## src/rtl/fb_pkg.sv

```systemverilog
// Shared types and default sizing for the frame-buffer pixel write path.
package fb_pkg;

    localparam int unsigned IMG_W_DEF  = 320;
    localparam int unsigned IMG_H_DEF  = 240;
    localparam int unsigned DATA_W_DEF = 8;
    localparam int unsigned ADDR_W_DEF = 17;

    localparam int unsigned COL_W_DEF  = $clog2(IMG_W_DEF);
    localparam int unsigned ROW_W_DEF  = $clog2(IMG_H_DEF);

    typedef enum logic [1:0] {
        IDLE  = 2'd0,
        ARMED = 2'd1,
        WRITE = 2'd2,
        DONE  = 2'd3
    } wr_state_e;

    // Counter width for a count of n positions, never narrower than one bit.
    function automatic int unsigned cnt_w(input int unsigned n);
        return (n > 1) ? $clog2(n) : 1;
    endfunction

endpackage

```

## src/rtl/pix_pos_counter.sv

```systemverilog
// Column/row position and linear frame offset of the next pixel to be written.
module pix_pos_counter
    import fb_pkg::*;
#(
    parameter int unsigned IMG_W  = IMG_W_DEF,
    parameter int unsigned IMG_H  = IMG_H_DEF,
    parameter int unsigned ADDR_W = ADDR_W_DEF
) (
    input  logic              clk,
    input  logic              rst_n,
    input  logic              clr_i,
    input  logic              adv_i,
    input  logic              eol_i,
    output logic [ADDR_W-1:0] offset_o,
    output logic              col_last_c_o,
    output logic              last_pixel_c_o
);

    localparam int unsigned COL_W = cnt_w(IMG_W);
    localparam int unsigned ROW_W = cnt_w(IMG_H);

    logic [COL_W-1:0]  col_q, col_d;
    logic [ROW_W-1:0]  row_q, row_d;
    logic [ADDR_W-1:0] offset_q, offset_d;
    logic [ADDR_W-1:0] line_base_q, line_base_d;
    logic              line_end_c;

    assign col_last_c_o   = (col_q == COL_W'(IMG_W - 1));
    assign line_end_c     = col_last_c_o || eol_i;
    assign last_pixel_c_o = (row_q == ROW_W'(IMG_H - 1)) && line_end_c;
    assign offset_o       = offset_q;

    // Clear with advance means the pixel at offset 0 is being consumed now.
    always_comb begin
        col_d       = col_q;
        row_d       = row_q;
        offset_d    = offset_q;
        line_base_d = line_base_q;
        if (clr_i) begin
            col_d       = adv_i ? COL_W'(1) : '0;
            row_d       = '0;
            offset_d    = adv_i ? ADDR_W'(1) : '0;
            line_base_d = '0;
        end else if (adv_i) begin
            if (line_end_c) begin
                col_d       = '0;
                row_d       = row_q + ROW_W'(1);
                line_base_d = line_base_q + ADDR_W'(IMG_W);
                offset_d    = line_base_q + ADDR_W'(IMG_W);
            end else begin
                col_d    = col_q + COL_W'(1);
                offset_d = offset_q + ADDR_W'(1);
            end
        end
    end

    always_ff @(posedge clk or negedge rst_n) begin
        if (!rst_n) begin
            col_q       <= '0;
            row_q       <= '0;
            offset_q    <= '0;
            line_base_q <= '0;
        end else begin
            col_q       <= col_d;
            row_q       <= row_d;
            offset_q    <= offset_d;
            line_base_q <= line_base_d;
        end
    end

endmodule

```

## src/rtl/pixel_write_ctrl.sv

```systemverilog
// Frame capture sequencer: arms on start, syncs to SOF and writes each accepted
// pixel to base_addr + linear offset, flagging line-length and SOF framing errors.
module pixel_write_ctrl
    import fb_pkg::*;
#(
    parameter int unsigned IMG_W  = IMG_W_DEF,
    parameter int unsigned IMG_H  = IMG_H_DEF,
    parameter int unsigned DATA_W = DATA_W_DEF,
    parameter int unsigned ADDR_W = ADDR_W_DEF
) (
    input  logic              clk,
    input  logic              rst_n,
    input  logic              start,
    input  logic [ADDR_W-1:0] base_addr,
    input  logic              pix_valid,
    input  logic [DATA_W-1:0] pix_data,
    input  logic              pix_sof,
    input  logic              pix_eol,
    output logic              pix_ready,
    input  logic              mem_ready,
    output logic              writepixel,
    output logic [ADDR_W-1:0] mem_addr,
    output logic [DATA_W-1:0] mem_wdata,
    output logic              busy,
    output logic              frame_done,
    output logic              err_line,
    output logic              err_frame
);

    wr_state_e         state_q, state_d;
    logic [ADDR_W-1:0] base_q, base_d;
    logic              err_line_q, err_line_d;
    logic              err_frame_q, err_frame_d;
    logic              wp_q;
    logic [ADDR_W-1:0] addr_q;
    logic [DATA_W-1:0] wdata_q;
    logic              busy_q;
    logic              done_q;

    logic              accept_c;
    logic              wr_en_c;
    logic              wr_sof_c;
    logic              cnt_clr_c;
    logic              cnt_adv_c;
    logic [ADDR_W-1:0] offset_c;
    logic [ADDR_W-1:0] wr_off_c;
    logic              col_last_c;
    logic              last_pixel_c;

    pix_pos_counter #(
        .IMG_W  (IMG_W),
        .IMG_H  (IMG_H),
        .ADDR_W (ADDR_W)
    ) u_pos (
        .clk            (clk),
        .rst_n          (rst_n),
        .clr_i          (cnt_clr_c),
        .adv_i          (cnt_adv_c),
        .eol_i          (pix_eol),
        .offset_o       (offset_c),
        .col_last_c_o   (col_last_c),
        .last_pixel_c_o (last_pixel_c)
    );

    // Ready is combinational so backpressure from the frame buffer stalls the stream at once.
    assign pix_ready = (state_q == ARMED) || ((state_q == WRITE) && mem_ready);
    assign accept_c  = pix_valid && pix_ready;
    assign wr_off_c  = wr_sof_c ? '0 : offset_c;

    always_comb begin
        state_d     = state_q;
        base_d      = base_q;
        err_line_d  = err_line_q;
        err_frame_d = err_frame_q;
        wr_en_c     = 1'b0;
        wr_sof_c    = 1'b0;
        cnt_clr_c   = 1'b0;
        cnt_adv_c   = 1'b0;
        case (state_q)
            IDLE: begin
                if (start) begin
                    base_d      = base_addr;
                    err_line_d  = 1'b0;
                    err_frame_d = 1'b0;
                    cnt_clr_c   = 1'b1;
                    state_d     = ARMED;
                end
            end
            ARMED: begin
                if (accept_c && pix_sof) begin
                    wr_en_c   = 1'b1;
                    wr_sof_c  = 1'b1;
                    cnt_clr_c = 1'b1;
                    cnt_adv_c = 1'b1;
                    state_d   = WRITE;
                end
            end
            WRITE: begin
                if (accept_c) begin
                    wr_en_c = 1'b1;
                    if (pix_sof) begin
                        // Resynchronise: this pixel becomes offset 0 of a fresh frame.
                        err_frame_d = 1'b1;
                        wr_sof_c    = 1'b1;
                        cnt_clr_c   = 1'b1;
                        cnt_adv_c   = 1'b1;
                    end else begin
                        cnt_adv_c = 1'b1;
                        if (pix_eol != col_last_c) begin
                            err_line_d = 1'b1;
                        end
                        if (last_pixel_c) begin
                            state_d = DONE;
                        end
                    end
                end
            end
            DONE: begin
                state_d = IDLE;
            end
            default: begin
                state_d = IDLE;
            end
        endcase
    end

    always_ff @(posedge clk or negedge rst_n) begin
        if (!rst_n) begin
            state_q     <= IDLE;
            base_q      <= '0;
            err_line_q  <= 1'b0;
            err_frame_q <= 1'b0;
            wp_q        <= 1'b0;
            addr_q      <= '0;
            wdata_q     <= '0;
            busy_q      <= 1'b0;
            done_q      <= 1'b0;
        end else begin
            state_q     <= state_d;
            base_q      <= base_d;
            err_line_q  <= err_line_d;
            err_frame_q <= err_frame_d;
            wp_q        <= wr_en_c;
            if (wr_en_c) begin
                addr_q  <= base_q + wr_off_c;
                wdata_q <= pix_data;
            end
            busy_q      <= (state_d == ARMED) || (state_d == WRITE);
            done_q      <= (state_d == DONE);
        end
    end

    assign writepixel = wp_q;
    assign mem_addr   = addr_q;
    assign mem_wdata  = wdata_q;
    assign busy       = busy_q;
    assign frame_done = done_q;
    assign err_line   = err_line_q;
    assign err_frame  = err_frame_q;

endmodule

```

## config.mk

```make
export PLATFORM = ihp-sg13g2
export DESIGN_NAME = pixel_write_ctrl
export DESIGN_NICKNAME = d
export VERILOG_FILES = /design/src/rtl/fb_pkg.sv /design/src/rtl/pix_pos_counter.sv /design/src/rtl/pixel_write_ctrl.sv
export SDC_FILE = /design/constraint.sdc
export NUM_CORES = 1
export LEC_CHECK = 0
export BUFFER_PORTS_ARGS = -buffer_cell sg13g2_buf_2
export CAP_MARGIN = 10
export CORE_MARGIN = 30
export CORE_UTILIZATION = 28
export CTS_BUF_LIST = sg13g2_buf_8
export DETAILED_ROUTE_END_ITERATION = 10
export GPL_ROUTABILITY_DRIVEN = 0
export RECOVER_POWER = 25
export SYNTH_ARGS = -nofsm -noshare
export SYNTH_HDL_FRONTEND = slang
export SYNTH_SLANG_ARGS = --single-unit
```

## constraint.sdc

```tcl
create_clock -name clk -period 3.05 [get_ports clk]
set_input_delay 0.61 -clock clk [delete_from_list [all_inputs] [get_ports clk]]
set_output_delay 0.61 -clock clk [all_outputs]
set_load 0.1 [all_outputs]
```

## ihp-sg13g2_excerpts/config.mk

```make
# Excerpt of ihp-sg13g2/config.mk
# The design's config.mk overrides what is set with ?=.
export DONT_USE_CELLS += \
sg13g2_lgcp_1 \
sg13g2_sighold \
sg13g2_slgcp_1 \
sg13g2_dfrbp_2
export MIN_ROUTING_LAYER    ?= Metal2
export MAX_ROUTING_LAYER    ?= Metal5
```

## ihp-sg13g2_excerpts/tech.lef

```lef
# Excerpt of ihp-sg13g2/lef/sg13g2_tech.lef
LAYER Metal1
  TYPE ROUTING ;
  DIRECTION HORIZONTAL ;
  PITCH 0.42 ;
  WIDTH 0.16 ;
END Metal1
LAYER Metal2
  TYPE ROUTING ;
  DIRECTION VERTICAL ;
  PITCH 0.48 ;
  WIDTH 0.20 ;
END Metal2
LAYER Metal3
  TYPE ROUTING ;
  DIRECTION HORIZONTAL ;
  PITCH 0.42 ;
  WIDTH 0.20 ;
END Metal3
LAYER Metal4
  TYPE ROUTING ;
  DIRECTION VERTICAL ;
  PITCH 0.48 ;
  WIDTH 0.20 ;
END Metal4
LAYER Metal5
  TYPE ROUTING ;
  DIRECTION HORIZONTAL ;
  PITCH 0.42 ;
  WIDTH 0.20 ;
END Metal5
# Excerpt of ihp-sg13g2/lef/sg13g2_stdcell.lef
SITE CoreSite
  CLASS CORE ;
  SIZE 0.48 BY 3.78 ;
END CoreSite
```

## ihp-sg13g2_excerpts/setRC.tcl

```tcl
# Excerpt of ihp-sg13g2/setRC.tcl
# Resistance in kohm and capacitance in pF, per um of wire. Final timing uses extracted values instead.
set_layer_rc -layer Metal2 -resistance 2.53519E-03 -capacitance 1.69121E-04
set_layer_rc -layer Metal3 -resistance 1.54329E-03 -capacitance 1.82832E-04
set_layer_rc -layer Metal4 -resistance 6.31424E-04 -capacitance 1.66454E-04
set_layer_rc -layer Metal5 -resistance 6.84051E-04 -capacitance 8.57431E-05
set_wire_rc -signal -resistance 2.07259E-03 -capacitance 1.73072E-04
set_wire_rc -clock -resistance 2.48603E-03 -capacitance 1.44812E-04
```

## ihp-sg13g2_excerpts/cells.lib

```liberty
/* An excerpt, not the whole library; the values are those that the flow read. Cells: for some kinds
   of gate, the type with the most total area after synthesis of the first run. Some cells of the
   worst setup path after layout of the first run are included. Some of that path's arcs have their
   delay table, in full. Of an arc's conditions, only those that set its delay on the path are kept.
   Other cells, attributes and tables are omitted. */
/* ihp-sg13g2/lib/sg13g2_stdcell_typ_1p20V_25C.lib */
library (sg13g2_stdcell_typ_1p20V_25C) {
  delay_model : table_lookup;
  capacitive_load_unit (1,pf);
  leakage_power_unit : "1pW";
  time_unit : "1ns";
  voltage_unit : "1V";
  nom_temperature : 25;
  nom_voltage : 1.2;
  operating_conditions (sg13g2_stdcell_typ_1p20V_25C) {
    process : 1;
    temperature : 25;
    voltage : 1.2;
  }
  lu_table_template (TIMING_DELAY_7x7ds1) {
    variable_1 : input_net_transition;
    variable_2 : total_output_net_capacitance;
  }
  cell (sg13g2_a21o_1) {
    area : 12.7008;
    pin (X) {
      direction : "output";
      function : "((A1*A2)+B1)";
      max_capacitance : 0.3;
      timing () {
        related_pin : "A1";
        timing_sense : positive_unate;
        timing_type : combinational;
        when : "!B1";
        cell_fall (TIMING_DELAY_7x7ds1) {
          index_1 ("0.0186, 0.0966, 0.174, 0.3294, 0.6408, 1.263, 2.5074");
          index_2 ("0.001, 0.0234, 0.039, 0.0648, 0.108, 0.18, 0.3");
          values ( \
            "0.0920313, 0.15567, 0.191379, 0.249237, 0.345431, 0.50541, 0.771917", \
            "0.121914, 0.18623, 0.222115, 0.27992, 0.376049, 0.536137, 0.802504", \
            "0.142003, 0.208081, 0.244239, 0.302252, 0.39852, 0.558587, 0.824769", \
            "0.171254, 0.24099, 0.277612, 0.336056, 0.432499, 0.592608, 0.85904", \
            "0.209216, 0.28636, 0.324124, 0.382978, 0.479533, 0.63979, 0.906487", \
            "0.254496, 0.345753, 0.386177, 0.447115, 0.543385, 0.703412, 0.970003", \
            "0.310362, 0.422948, 0.468375, 0.53322, 0.633791, 0.795325, 1.06228" \
          );
        }
      }
    }
    pin (A1) {
      direction : "input";
      capacitance : 0.00271758;
    }
    pin (A2) {
      direction : "input";
      capacitance : 0.00280734;
    }
    pin (B1) {
      direction : "input";
      capacitance : 0.00263163;
    }
  }
  cell (sg13g2_buf_2) {
    area : 9.072;
    pin (X) {
      direction : "output";
      function : "A";
      max_capacitance : 0.6;
      timing () {
        related_pin : "A";
        timing_sense : positive_unate;
        timing_type : combinational;
        cell_rise (TIMING_DELAY_7x7ds1) {
          index_1 ("0.0186, 0.0966, 0.174, 0.3294, 0.6408, 1.263, 2.5074");
          index_2 ("0.001, 0.0468, 0.078, 0.1296, 0.216, 0.36, 0.6");
          values ( \
            "0.0560683, 0.126202, 0.169967, 0.241918, 0.362315, 0.562233, 0.895548", \
            "0.0935084, 0.164723, 0.20844, 0.280341, 0.400506, 0.601202, 0.934418", \
            "0.117733, 0.190429, 0.234213, 0.306203, 0.42641, 0.626761, 0.960431", \
            "0.152792, 0.229717, 0.272788, 0.344359, 0.46425, 0.664215, 0.997503", \
            "0.200937, 0.287749, 0.330368, 0.401223, 0.520785, 0.719891, 1.05289", \
            "0.26609, 0.368462, 0.411913, 0.48229, 0.601108, 0.800279, 1.13212", \
            "0.354724, 0.48041, 0.528316, 0.600564, 0.719995, 0.917843, 1.24889" \
          );
        }
      }
    }
    pin (A) {
      direction : "input";
      capacitance : 0.00261926;
    }
  }
  cell (sg13g2_dfrbpq_1) {
    area : 48.9888;
    cell_leakage_power : 510.516;
    pin (Q) {
      direction : "output";
      function : "IQ";
      max_capacitance : 0.3;
    }
    pin (CLK) {
      direction : "input";
      capacitance : 0.00276968;
    }
    pin (D) {
      direction : "input";
      capacitance : 0.00141962;
    }
    pin (RESET_B) {
      direction : "input";
      capacitance : 0.00508666;
    }
    ff (IQ,IQN) {
      clear : "RESET_B'";
      clocked_on : "CLK";
      next_state : "D";
    }
  }
  cell (sg13g2_mux2_1) {
    area : 18.144;
    cell_leakage_power : 246.339;
    pin (X) {
      direction : "output";
      function : "(!S*A0)+(S*A1)";
      max_capacitance : 0.3;
    }
    pin (A0) {
      direction : "input";
      capacitance : 0.00278055;
    }
    pin (A1) {
      direction : "input";
      capacitance : 0.00288461;
    }
    pin (S) {
      direction : "input";
      capacitance : 0.00505031;
    }
  }
  cell (sg13g2_nor2_1) {
    area : 7.2576;
    cell_leakage_power : 82.9235;
    pin (Y) {
      direction : "output";
      function : "!(A+B)";
      max_capacitance : 0.3;
    }
    pin (A) {
      direction : "input";
      capacitance : 0.00304068;
    }
    pin (B) {
      direction : "input";
      capacitance : 0.00291906;
    }
  }
  cell (sg13g2_o21ai_1) {
    area : 9.072;
    cell_leakage_power : 126.64;
    pin (Y) {
      direction : "output";
      function : "!((A1+A2)*B1)";
      max_capacitance : 0.3;
    }
    pin (A1) {
      direction : "input";
      capacitance : 0.00337155;
    }
    pin (A2) {
      direction : "input";
      capacitance : 0.0033406;
    }
    pin (B1) {
      direction : "input";
      capacitance : 0.00320963;
    }
  }
  cell (sg13g2_xnor2_1) {
    area : 14.5152;
    cell_leakage_power : 194.767;
    pin (Y) {
      direction : "output";
      function : "!(A^B)";
      max_capacitance : 0.3;
    }
    pin (A) {
      direction : "input";
      capacitance : 0.00562179;
    }
    pin (B) {
      direction : "input";
      capacitance : 0.00508831;
    }
  }
}
```

* Word-level counts from Yosys, hierarchy flattened
Index checks and enable logic that the tools add are counted.
** Operators by class
- Add/subtract/negate cells :: 5
- Multipliers :: 0
- Divide/modulo/power cells :: 0
- Order comparisons :: 0
- Equal/unequal tests :: 14
- Shifts and indexed selects :: 0
- Mux-type cells :: 37
- Bitwise operators :: 0
- Reductions and logical operators :: 15
** Operators by type and width (number)
- $mux W17 :: 7
- $mux W9 :: 3
- $mux W8 :: 3
- $add A17 B1 Y17 const B :: 1
- $add A17 B17 Y17 :: 1
- $add A17 B9 Y17 const B :: 1
- $mux W1 :: 13
- $mux W2 :: 5
- $add A9 B1 Y9 const B :: 1
- $eq A9 B9 Y1 const B :: 1
- $add A8 B1 Y8 const B :: 1
- $eq A2 B2 Y1 const B :: 4
- $eq A8 B8 Y1 const B :: 1
- $ne A2 B2 Y1 const B :: 4
- $pmux W1 S2 :: 4
- $pmux W2 S4 :: 1
- $reduce_bool A2 Y1 :: 3
- $reduce_and A5 Y1 :: 1
- $eq A2 B1 Y1 const B :: 2
- $logic_and A1 B1 Y1 :: 4
- $reduce_and A2 Y1 :: 2
- $reduce_and A4 Y1 :: 1
- $logic_or A1 B1 Y1 :: 3
- $pmux W1 S3 :: 1
- other kinds (3) :: 3
** Storage, ports and cells
- Register bits after elaboration :: 100
- Latch bits :: 0
- RAM bits :: 0
- Bits in read-only memories :: 0
- Input bits :: 32
- Output and inout port bits :: 31
- Memories :: 0

* Logic depth before layout (Yosys ltp)
Gate-level depths: netlist of the first run.
- Depth in word-level cells :: 9
- Depth in mapped cells :: 16
- Gate-level depth less buffers :: 12

* Cells and area by module
Synthesis of the first run repeated with hierarchy kept, for this count alone.
** Second synthesis, totals
- Cells, all modules :: 671
- Area total of the unflattened synthesis :: 10367.0 sq um
** Modules (own cells, without submodules)
- pixel_write_ctrl :: times used 1, cells each 370, area each 5618.9 sq um, sequential area each 2400.5 sq um
- pix_pos_counter :: times used 1, cells each 301, area each 4748.2 sq um, sequential area each 2204.5 sq um

* Worst setup path before layout of the first run
No wires, ideal clock.
- Path type :: input to register
- Start :: input mem_ready
- End :: register addr_q[16], in the netlist mem_addr[16]
- Arrival time :: 2.199 ns
- Slack :: 0.726 ns
- Cell stages on the path :: 16
- Path buffers :: 4
- Path through :: nand3b_1 > buf_1 > a21o_1 > buf_2 > nand2_1 > o21ai_1 > buf_4 > a21o_1 > a22oi_1 > buf_2 > nor4_1 > or4_1 > o21ai_1 > nand3_1 > or4_1 > nand4_1
** Between the ends
- Cells in the longest elaborated chain, start to end :: 8
- Elaborated cells on any way between the ends :: 11
- Classes of those cells :: add/sub (1); mux (6); reduce/logical (4)
** Ends and longest elaborated chain
- from (decl) :: line pixel_write_ctrl.sv:20 : input logic mem_ready,
- $logic_and A1 B1 Y1 * :: line pixel_write_ctrl.sv:66 : assign pix_ready = (state_q == ARMED) || ((state_q == WRITE) && mem_ready);
- $logic_or A1 B1 Y1 * :: line pixel_write_ctrl.sv:66
- $logic_and A1 B1 Y1 * :: line pixel_write_ctrl.sv:67 : assign accept_c = pix_valid && pix_ready;
- $logic_and A1 B1 Y1 :: line pixel_write_ctrl.sv:90 : if (accept_c && pix_sof) begin
- $mux W1 :: line pixel_write_ctrl.sv:90
- $pmux W1 S2 :: line pixel_write_ctrl.sv:79 : case (state_q)
- $mux W17 :: line pixel_write_ctrl.sv:68 : assign wr_off_c = wr_sof_c ? '0 : offset_c;
- $add A17 B17 Y17 :: line pixel_write_ctrl.sv:145 : addr_q <= base_q + wr_off_c;
- to (signal assigned) :: line pixel_write_ctrl.sv:145
- to (decl) :: line pixel_write_ctrl.sv:35 : logic [ADDR_W-1:0] addr_q;
Mark *: on every way between the ends. The rest lies on a longest branch, timed or not.
A chain may end at the register's enable or synchronous reset.

* Worst setup path after layout of the first run
Same ends and word-level chain as after synthesis.

* Cells and area after synthesis of the first run, for the excerpt's cell types
** Cells by type
- dfrbpq_1 :: number 94, total area 4604.9 sq um
- xnor2_1 :: number 50, total area 725.8 sq um
- nor2_1 :: number 85, total area 616.9 sq um
- mux2_1 :: number 26, total area 471.7 sq um
- o21ai_1 :: number 49, total area 444.5 sq um
- a21o_1 :: number 8, total area 101.6 sq um
- buf_2 :: number 5, total area 45.4 sq um
- other types (24) :: number 302, total area 2848.2 sq um
- total :: number 619, total area 9859.0 sq um

* Cell delays on the worst setup path of the routed design of the first run
Extracted parasitics: loads include the wires, and delays are computed at the effective capacitance, not at the whole load.
** Start of the path
- Path type :: input to register
- Arrival at the input port :: 0.6100 ns
** Arc by arc
- buf_2 :: pins A -> X, edge in and out rise -> rise, input wire delay 0.0001 ns, input transition 0.0003 ns, load capacitance 0.0037 pF, arc delay 0.0513 ns
- nand3b_1 :: pins C -> Y, edge in and out rise -> fall, input wire delay 0.0000 ns, input transition 0.0190 ns, load capacitance 0.0264 pF, arc delay 0.2139 ns
- a21o_1 :: pins A1 -> X, edge in and out fall -> fall, input wire delay 0.0004 ns, input transition 0.2364 ns, load capacitance 0.0308 pF, arc delay 0.2380 ns
- buf_1 :: pins A -> X, edge in and out fall -> fall, input wire delay 0.0013 ns, input transition 0.1082 ns, load capacitance 0.0159 pF, arc delay 0.1261 ns
- nand3_1 :: pins B -> Y, edge in and out fall -> rise, input wire delay 0.0002 ns, input transition 0.0589 ns, load capacitance 0.0046 pF, arc delay 0.0552 ns
- o21ai_1 :: pins A2 -> Y, edge in and out rise -> fall, input wire delay 0.0000 ns, input transition 0.0571 ns, load capacitance 0.0163 pF, arc delay 0.1192 ns
- a221oi_1 :: pins A1 -> Y, edge in and out fall -> rise, input wire delay 0.0003 ns, input transition 0.1424 ns, load capacitance 0.0075 pF, arc delay 0.2061 ns
- nand3_1 :: pins B -> Y, edge in and out rise -> fall, input wire delay 0.0001 ns, input transition 0.1730 ns, load capacitance 0.0048 pF, arc delay 0.1228 ns
- o21ai_1 :: pins B1 -> Y, edge in and out fall -> rise, input wire delay 0.0000 ns, input transition 0.0863 ns, load capacitance 0.0045 pF, arc delay 0.0616 ns
- nand3b_1 :: pins B -> Y, edge in and out rise -> fall, input wire delay 0.0000 ns, input transition 0.0827 ns, load capacitance 0.0296 pF, arc delay 0.2569 ns
- o21ai_1 :: pins A2 -> Y, edge in and out fall -> rise, input wire delay 0.0004 ns, input transition 0.2615 ns, load capacitance 0.0044 pF, arc delay 0.1550 ns
- nand3_1 :: pins C -> Y, edge in and out rise -> fall, input wire delay 0.0000 ns, input transition 0.1143 ns, load capacitance 0.0139 pF, arc delay 0.1690 ns
- or4_1 :: pins B -> X, edge in and out fall -> fall, input wire delay 0.0001 ns, input transition 0.1408 ns, load capacitance 0.0051 pF, arc delay 0.2353 ns
- nand4_1 :: pins A -> Y, edge in and out fall -> rise, input wire delay 0.0000 ns, input transition 0.0481 ns, load capacitance 0.0024 pF, arc delay 0.0411 ns
** At the end point
- Arrival time :: 2.6647 ns
- Data required time :: 3.1612 ns
- Slack :: 0.4965 ns

==> impl_metrics.ini, run 1 <==
[outcome]
status = finished, violations left
violations = fanout limit

[power_and_ir_drop]
power.density_mw_per_mm2 = 444
vdd_drop_max_mv = 7.52
finalPower_mw = 4.78
leakage_nw = 1540

[route]
drc_errors = 0
ant_nets = 0
initialDrtViolationCount = 146
viasPerCell = 6.12
vias = 4273
drtPass1Iterations = 4
drt-total-wl_um = 18000
wl_per_cell_um = 25.8

[place]
dp_cells = 679
hpwl_um = 14300
port_buffers = 62

[cts]
hold_buffers = 0
cts_resized = 0
cts_buffer_depth = 2
root_buffer = buf_8
cts_tree = done
clock_sinks = 94
numCtsBuffers = 17
postCtsSetupBuffers = 0
path_clk_slew_ps = 30
htree_levels = 4
insertion_delay_ps = 230

[global_routing]
grt_pass1_wl_um = 27900
grt_overflow_total = 0
grt_start_max_net_pins = 17
first_global_vias = 4419
antenna_found_initial = 0
grt_use_total = 0.0393

[timing]
tightest_slew_ps = 487
drv_fanout = 1
slew_violations = 0
relSlewSlack = 0.806
fin_skew_ps = 3.46
hold_viol = 0
setup_tns_ps = 0
rsz0062_at_grt = false
period_needed_ps = 2550
fmax_ghz = 0.392
fin_crit_sh = 0.837
finalSetupViolCount = 0

[synth]
seq_area_frac_synth = 0.467
synth_nets = 651
avgSynthCellArea_um2 = 15.9
yosysWarnings = 1
synth.distinct_cells = 31
synthesis.area_mm2 = 0.00986
ys_ff_latch = 94
synth_cells = 619
synth_ff_type = dfrbpq_1

[worst_setup_path]
r2r-start = u_pos.offset_o[2]
cp_max_fo = 6
arrival_ps = 2660
worstPathRequired_ps = 3160
critical_path_class = input port to register
end_kind = register
crit_start = mem_ready
cp-start-kind = input port

[floorplanning]
n_tap_cell = 0
die_x_um = 248
dieArea_mm2 = 0.0613
pin_count = 63
die-height_um = 248
rows = 49
start_util = 0.284
core-area_mm2 = 0.0347

[finish]
fillCellCount = 2307
area_delta_synth_final_pct = 9.09
nNetsFinal = 730
final_cells = 698
layout-drive-gt1-share = 0.117
antennaDiodeCount = 0

[worst_hold_path]
min-delay-start = err_frame
hold_path.class = register to register

[job]
maxCapViolCount = 0
-- cell usage after synthesis, drive strengths merged, types with 12 or more instances --
master   n  area share
a21oi   40       0.038
nor2    85       0.063
o21ai   49       0.045
xor2    23       0.034
buf     46       0.040
mux2    26       0.048
nand2   46       0.034
xnor2   50       0.074
inv     24       0.013
a22oi   12       0.013
nand3   27       0.025
and2    16       0.015
dfrbpq  94        0.47
-- flip-flops by register name (all words and copies together) (netlist names) --
register / count
base_q: 17
busy: 1
u_pos.line_base_q: 11
mem_wdata: 8
err_line: 1
u_pos.col_q: 9
mem_addr: 17
u_pos.offset_o: 17
u_pos.row_q: 8
writepixel: 1
err_frame: 1
frame_done: 1
state_q: 2
-- path summary, 6_finish.rpt --
check / end / depth (start not counted) / slack (ps)
min in group asynchronous: u_pos.offset_o[4] / 1 / 670
worst max register to register: mem_addr[16] / 12 / 620
max in group asynchronous: mem_wdata[4] / 4 / 1610
worst min register to register: err_frame / 2 / 280
worst max-delay path: mem_addr[16] / 14 / 500
worst min-delay path: err_frame / 2 / 280
-- routing by layer --
layer   GRT usage  vias to the layer above  wire (um)
Metal5          0                        -          0
Metal4          0                        0        198
Metal3     0.0634                       44       8110
Metal2     0.0972                     1924       9710
Metal1          -                     2305          -
-- per-stage QoR --
step | setup slack [ps] | instance area (um2) | hold WS [ps] | utilization
detailed placement | 307 | 10300 | 277 | 0.298
global route | 316 | 10800 | 309 | 0.310
global placement | 328 | 10300 | 274 | 0.298
CTS | 559 | 10800 | 291 | 0.310
floorplan | 726 | 9860 | 290 | -
finish | 496 | 10800 | 284 | 0.310
-- layout make-up --
class	instances	area, um2	share of cell area
clock buffer	17	401	0.0373
clock inverter	2	10.9	0.00101
inverter	24	131	0.0121
multi-input combinational	455	4730	0.440
sequential	94	4600	0.428
timing repair buffer	106	878	0.0816
-- critical path, stage by stage --
cell and delay [ps]:
buf_2 50, nand3b_1 210, a21o_1 240, buf_1 130, nand3_1 60, o21ai_1 120, a221oi_1 210, nand3_1 120
o21ai_1 60, nand3b_1 260, o21ai_1 150, nand3_1 170, or4_1 240, nand4_1 40
-- kinds of logic (layout without fill, tap and decap cells) --
group	after synthesis	count (layout)	share of synthesized area
multiplexers	26	26	0.0478
flip-flops	94	94	0.467
AND/OR/NAND/NOR	243	243	0.212
buffers and inverters	70	149	0.0532
AO/OA/AOI/OAI	113	113	0.112
XOR/XNOR	73	73	0.107
-- placed cells by master (no fill, tap or decap), drive strengths merged, types with 3 or more instances in the layout --
cell / n
or4: 3
o21ai: 49
and4: 3
xor2: 23
inv: 26
a221oi: 4
nor4: 6
nor2: 85
nand2b: 10
and3: 7
a22oi: 12
mux2: 26
nor2b: 8
or2: 6
a21o: 8
a21oi: 40
nand3b: 5
nor3: 9
xnor2: 50
nand2: 46
buf: 123
dfrbpq: 94
and2: 16
nand3: 27
nand4: 10
-- report_power, final --
part | switching (mW) | internal [mW]
sequential | 0.221 | 2.16
clock | 0.300 | 0.408
combinational | 1.17 | 0.518
Note: power is estimated with default switching activity, not from simulation.
==> run 2: changes to the inputs <==
--- a/config.mk
+++ b/config.mk
@@ -5,6 +5,7 @@
 export SDC_FILE = /design/constraint.sdc
 export NUM_CORES = 1
 export LEC_CHECK = 0
+export ABC_AREA = 1
 export BUFFER_PORTS_ARGS = -buffer_cell sg13g2_buf_2
 export CAP_MARGIN = 10
 export CORE_MARGIN = 30
==> constraint.sdc (replaced) <==
create_clock -name clk -period 2.3 [get_ports clk]
set_input_delay 0.46 -clock clk [delete_from_list [all_inputs] [get_ports clk]]
set_output_delay 0.46 -clock clk [all_outputs]
set_load 0.1 [all_outputs]
==> impl_metrics.ini, run 2 <==
[timing]
finalSetupViolCount = 0
fin_skew_ps = 4.81
drv_fanout = 1
rsz0062_at_grt = true
slew_violations = 0
tightest_slew_ps = 356
fin_crit_sh = 0.943
relSlewSlack = 0.858
setup_tns_ps = 0
fmax_ghz = 0.461
period_needed_ps = 2170
final.setup.worst_slack_ps = 132
hold_viol = 0

[worst_hold_path]
hold_path.class = register to register

[cts]
cts_tree = done
path_clk_slew_ps = 30
htree_levels = 4
root_buffer = buf_8
numCtsBuffers = 17
clock_sinks = 94
cts_buffer_depth = 2
hold_buffers = 0
insertion_delay_ps = 230

[route]
ant_nets = 0
initialDrtViolationCount = 136
wl_per_cell_um = 22.8
route.metal3.wl_um = 7790
wl_metal2_um = 9020
drtPass1Iterations = 4
viasPerCell = 5.59
drt-total-wl_um = 17100
vias = 4195
routed-wl-metal4_um = 277
drc_errors = 0

[finish]
utilization = 0.343
layout_common_cells = 95 x buf_1, 93 x dfrbpq_1, 88 x nor2_1
area_delta_synth_final_pct = 20.0
nNetsFinal = 782
final_common_cell = buf_1
antennaDiodeCount = 0
layout-drive-gt1-share = 0.167
final_area_mm2 = 0.0105

[floorplanning]
core-area_mm2 = 0.0307
start_util = 0.286
die-height_um = 237
dieArea_mm2 = 0.0562
die_x_um = 237
rows = 46
n_tap_cell = 0
pin_count = 63

[synth]
yosysWarnings = 1
synth_ff_type = dfrbpq_1
synthSimpleGateAreaFrac = 0.232
synthTopCellsByArea = dfrbpq_1 52%, nor2_1 7.3%, a21oi_1 6.0%, inv_1 4.9%, nand2_1 4.5%
synth_mux_area_frac = 0.0351
yosys.area.top_type = dfrbpq_1
seq_area_frac_synth = 0.525
synth_xor_area_frac = 0.0248
synthTopCellsByCount = 94 x dfrbpq_1, 88 x nor2_1, 79 x inv_1
avgSynthCellArea_um2 = 15.2
ys_ff_latch = 94
synth_most_common_cell = dfrbpq_1
synth_nets = 608
synth_comb_area_leader = simple AND/OR/NAND/NOR gates
synth_cells = 576
synth.distinct_cells = 29
synthesis.area_mm2 = 0.00878
synth_top_area_frac = 0.525
synth_compound_area_frac = 0.116

[place]
place_ws_ps = -138
port_buffers = 62
hpwl_um = 14000
post_dp_cell_area_mm2 = 0.0101

[power_and_ir_drop]
leakage_nw = 1310
combPwrFrac = 0.404
p_sw_frac = 0.354
vdd_drop_max_mv = 7.73
finalPower_mw = 6.91
p_int_mw = 4.46
clock_power_share = 0.135
power.density_mw_per_mm2 = 656
power_frac_seq = 0.462
power_switching_mw = 2.45

[global_routing]
grt_pass1_wl_um = 26600
first_global_vias = 4330
grt_start_max_net_pins = 17
antenna_found_initial = 0
grt_use_total = 0.0414
grt_overflow_total = 0

[job]
maxCapViolCount = 0

[worst_setup_path]
cp_max_fo = 8
max_stage_delay_ps = 130
arrival_ps = 2280
worstPathRequired_ps = 2410
cp-start-kind = input port
slowest_stage = nor2b_2
end_kind = register
path_common_cell = nand2_2
rrSetupSlack_ps = 170
critical_path_class = input port to register

[outcome]
violations = fanout limit
status = finished, violations left
[run 2: logic make-up after synthesis]
| family | count (synthesis) |
|---|---|
| mux | 17 |
| buf+inv | 97 |
| flops | 94 |
| xor+xnor | 15 |
| simple gates | 246 |
| compound gates | 107 |
[run 2: layout make-up]
cell class                      instances  area [um2]
Inverter                               81         448
Sequential cell                        94        4610
Multi-Input combinational cell        385        3610
Fill cell                            2042       20200
Timing Repair Buffer                  171        1460
Clock buffer                           17         401
Clock inverter                          2        10.9
[run 2: path summary, 6_finish.rpt]
check                                start                 end  cells past startpoint
worst max-delay path             mem_ready        mem_addr[16]                     28
worst min-delay path             err_frame           err_frame                      2
worst max register to register  state_q[0]        mem_addr[16]                     28
worst min register to register   err_frame           err_frame                      2
max in group asynchronous            rst_n        mem_addr[13]                      4
min in group asynchronous            rst_n  u_pos.offset_o[12]                      1
[run 2: repair_timing]
| item | CTS | global route |
|---|---|---|
| endpoints found under the hold margin | 0 | 0 |
| setup endpoints to repair | 0 | 5 |
| resized for setup | 0 | 6 |
| setup buffers | 0 | 8 |
[run 2: metal layers]
metal	vias to the layer above	track usage	share of wire
Metal1	2305	-	-
Metal2	1844	0.0981	0.53
Metal4	0	0.000315	0.016
Metal3	46	0.0700	0.46
Metal5	-	0	0
[run 2: power groups by stage]
stage	sequential (mW)	clock, mW	combinational [mW]
2_1_floorplan	3.97	0	1.18
3_3_place_gp	3.20	0	2.74
3_5_place_dp	3.21	0	2.77
4_1_cts	3.19	0.957	2.78
5_1_grt	3.24	1.02	3.05
6_report	3.19	0.932	2.79
[run 2: worst max-delay path, delay by kind of cell]
family	cells	cell delay, ps
simple gates	26	1620
buf+inv	2	170
[run 2: through the flow]
| stage | hold WS [ps] | cells |
|---|---|---|
| 2_1_floorplan | 265 | 576 |
| 3_3_place_gp | 276 | 724 |
| 3_5_place_dp | 276 | 724 |
| 4_1_cts | 285 | 743 |
| 5_1_grt | 309 | 750 |
| 6_report | 286 | 750 |
==> run 3: changes to the inputs <==
--- a/config.mk
+++ b/config.mk
@@ -5,7 +5,7 @@
 export SDC_FILE = /design/constraint.sdc
 export NUM_CORES = 1
 export LEC_CHECK = 0
-export ABC_AREA = 1
+export ABC_AREA = 0
 export BUFFER_PORTS_ARGS = -buffer_cell sg13g2_buf_2
 export CAP_MARGIN = 10
 export CORE_MARGIN = 30
==> impl_metrics.ini, run 3 (same netlist as run 1, synthesis figures left out) <==
[outcome]
status = finished, violations left
violations = fanout limit

[worst_setup_path]
r2r-start = u_pos.offset_o[2]
path_common_cell = o21ai_1
arrival_ps = 2310
rrSetupSlack_ps = 110
worstPathRequired_ps = 2420
cp_max_fo = 8
max_stage_delay_ps = 250
critical_path_class = register to register
r2r_cells = 12
slowest_stage = dfrbpq_1
path_cells = a21oi_2, o21ai_1, a221oi_1, o21ai_1, a21o_1, a22oi_1, nor4_1, or4_1, o21ai_1, nand3_1, or4_1, nand4_1
cp-start-kind = register
end_kind = register
r2r-end = mem_addr[16]

[global_routing]
antenna_found_initial = 0
grt_overflow_total = 0
first_global_vias = 4593
grt_pass1_wl_um = 29000
grt_start_max_net_pins = 17
grt_use_total = 0.0405

[finish]
nNetsFinal = 762
layout_common_cells = 94 x dfrbpq_1, 85 x nor2_1, 76 x buf_1
final_cells = 730
layout-drive-gt1-share = 0.116
utilization = 0.317
area_delta_synth_final_pct = 11.5
antennaDiodeCount = 0
final_common_cell = dfrbpq_1

[worst_hold_path]
holdPathEnd = err_frame
hold_path_depth = 2
hold_path.class = register to register
min-delay-start = err_frame

[timing]
fin_skew_ps = 11.9
finalSetupViolCount = 0
rsz0062_at_grt = false
final.setup.worst_slack_ps = 107
fin_crit_sh = 0.953
tightest_slew_ps = 310
relSlewSlack = 0.876
period_needed_ps = 2190
slew_violations = 0
fmax_ghz = 0.456
hold_viol = 0
whs_ps = 286
drv_fanout = 1

[floorplanning]
pin_count = 63
start_util = 0.284
core-area_mm2 = 0.0347
dieArea_mm2 = 0.0613
rows = 49
die-height_um = 248
die_x_um = 248
n_tap_cell = 0

[place]
hpwl_um = 14800
place_ws_ps = -36.6
dp_cells = 711
port_buffers = 62

[power_and_ir_drop]
p_int_mw = 4.13
combPwrFrac = 0.361
power_frac_seq = 0.491
clock_power_share = 0.148
power.density_mw_per_mm2 = 581
leakage_nw = 1520
finalPower_mw = 6.39
vdd_drop_max_mv = 11.8
power_switching_mw = 2.26
p_sw_frac = 0.353

[route]
drc_errors = 0
ant_nets = 0
drtPass1Iterations = 4
initialDrtViolationCount = 155
viasPerCell = 6.05
wl_per_cell_um = 25.3
drt-total-wl_um = 18500
vias = 4415

[cts]
cts_resized = 0
path_clk_slew_ps = 30
root_buffer = buf_8
insertion_delay_ps = 240
htree_levels = 4
clock_sinks = 94
cts_tree = done
hold_buffers = 0
cts_buffer_depth = 2
numCtsBuffers = 17
postCtsSetupBuffers = 0

[job]
maxCapViolCount = 0
==> run 3: cell count changes in the layout (fill, tap and decap cells not counted), sizes merged, moves of 18 or more <==
| cell | before | now |
|---|---|---|
| xor2 | 4 | 23 |
| inv | 83 | 26 |
| nor3 | 28 | 9 |
| xnor2 | 11 | 50 |
| buf | 188 | 155 |
| a21oi | 58 | 40 |
| nand2 | 73 | 46 |
==> run 3: layout make-up <==
cell class,instances,area (um2)
Fill cell,2322,23700
Clock inverter,2,10.9
Sequential cell,94,4600
Timing Repair Buffer,138,1110
Inverter,24,131
Multi-Input combinational cell,455,4740
Clock buffer,17,401
==> run 3: power by group through the flow <==
stage / Combinational, mW / Sequential [mW] / Clock [mW]
after floorplan: 1.11 / 3.84 / 0
after global placement: 2.31 / 3.16 / 0
after detailed placement: 2.33 / 3.16 / 0
after CTS: 2.34 / 3.15 / 0.969
after global routing: 2.48 / 3.20 / 1.02
final: 2.30 / 3.14 / 0.943
==> run 3: critical path, delay by kind of cell (launching register included) <==
| family | cells | cell delay [ps] |
|---|---|---|
| AND/OR/NAND/NOR | 5 | 740 |
| flip-flops | 1 | 250 |
| AO/OA/AOI/OAI | 7 | 1080 |
==> run 3: worst max path at each step <==
stage / start / to / slack [ps] / depth (start not counted)
finish: u_pos.offset_o[2] / mem_addr[16] / 110 / 12
CTS: u_pos.offset_o[2] / mem_addr[16] / 100 / 12
detailed placement: pix_sof / mem_addr[16] / -40 / 13
floorplan: mem_ready / mem_addr[16] / 130 / 16
global route: u_pos.offset_o[2] / mem_addr[16] / 9 / 14
global placement: pix_sof / mem_addr[16] / 3 / 13
==> run 3: routing by layer <==
layer / global-route usage / vias up / routed length, um
Metal5: 0 / - / 0
Metal4: 0 / 0 / 510
Metal3: 0.0649 / 69 / 8260
Metal2: 0.101 / 1976 / 9680
Metal1: - / 2370 / -
==> run 3: through the flow <==
stage	setup TNS, ps	instance area [um2]
2_1_floorplan	0	9860
3_3_place_gp	0	10600
3_5_place_dp	-36.6	10600
4_1_cts	0	11000
5_1_grt	0	11000
6_report	0	11000
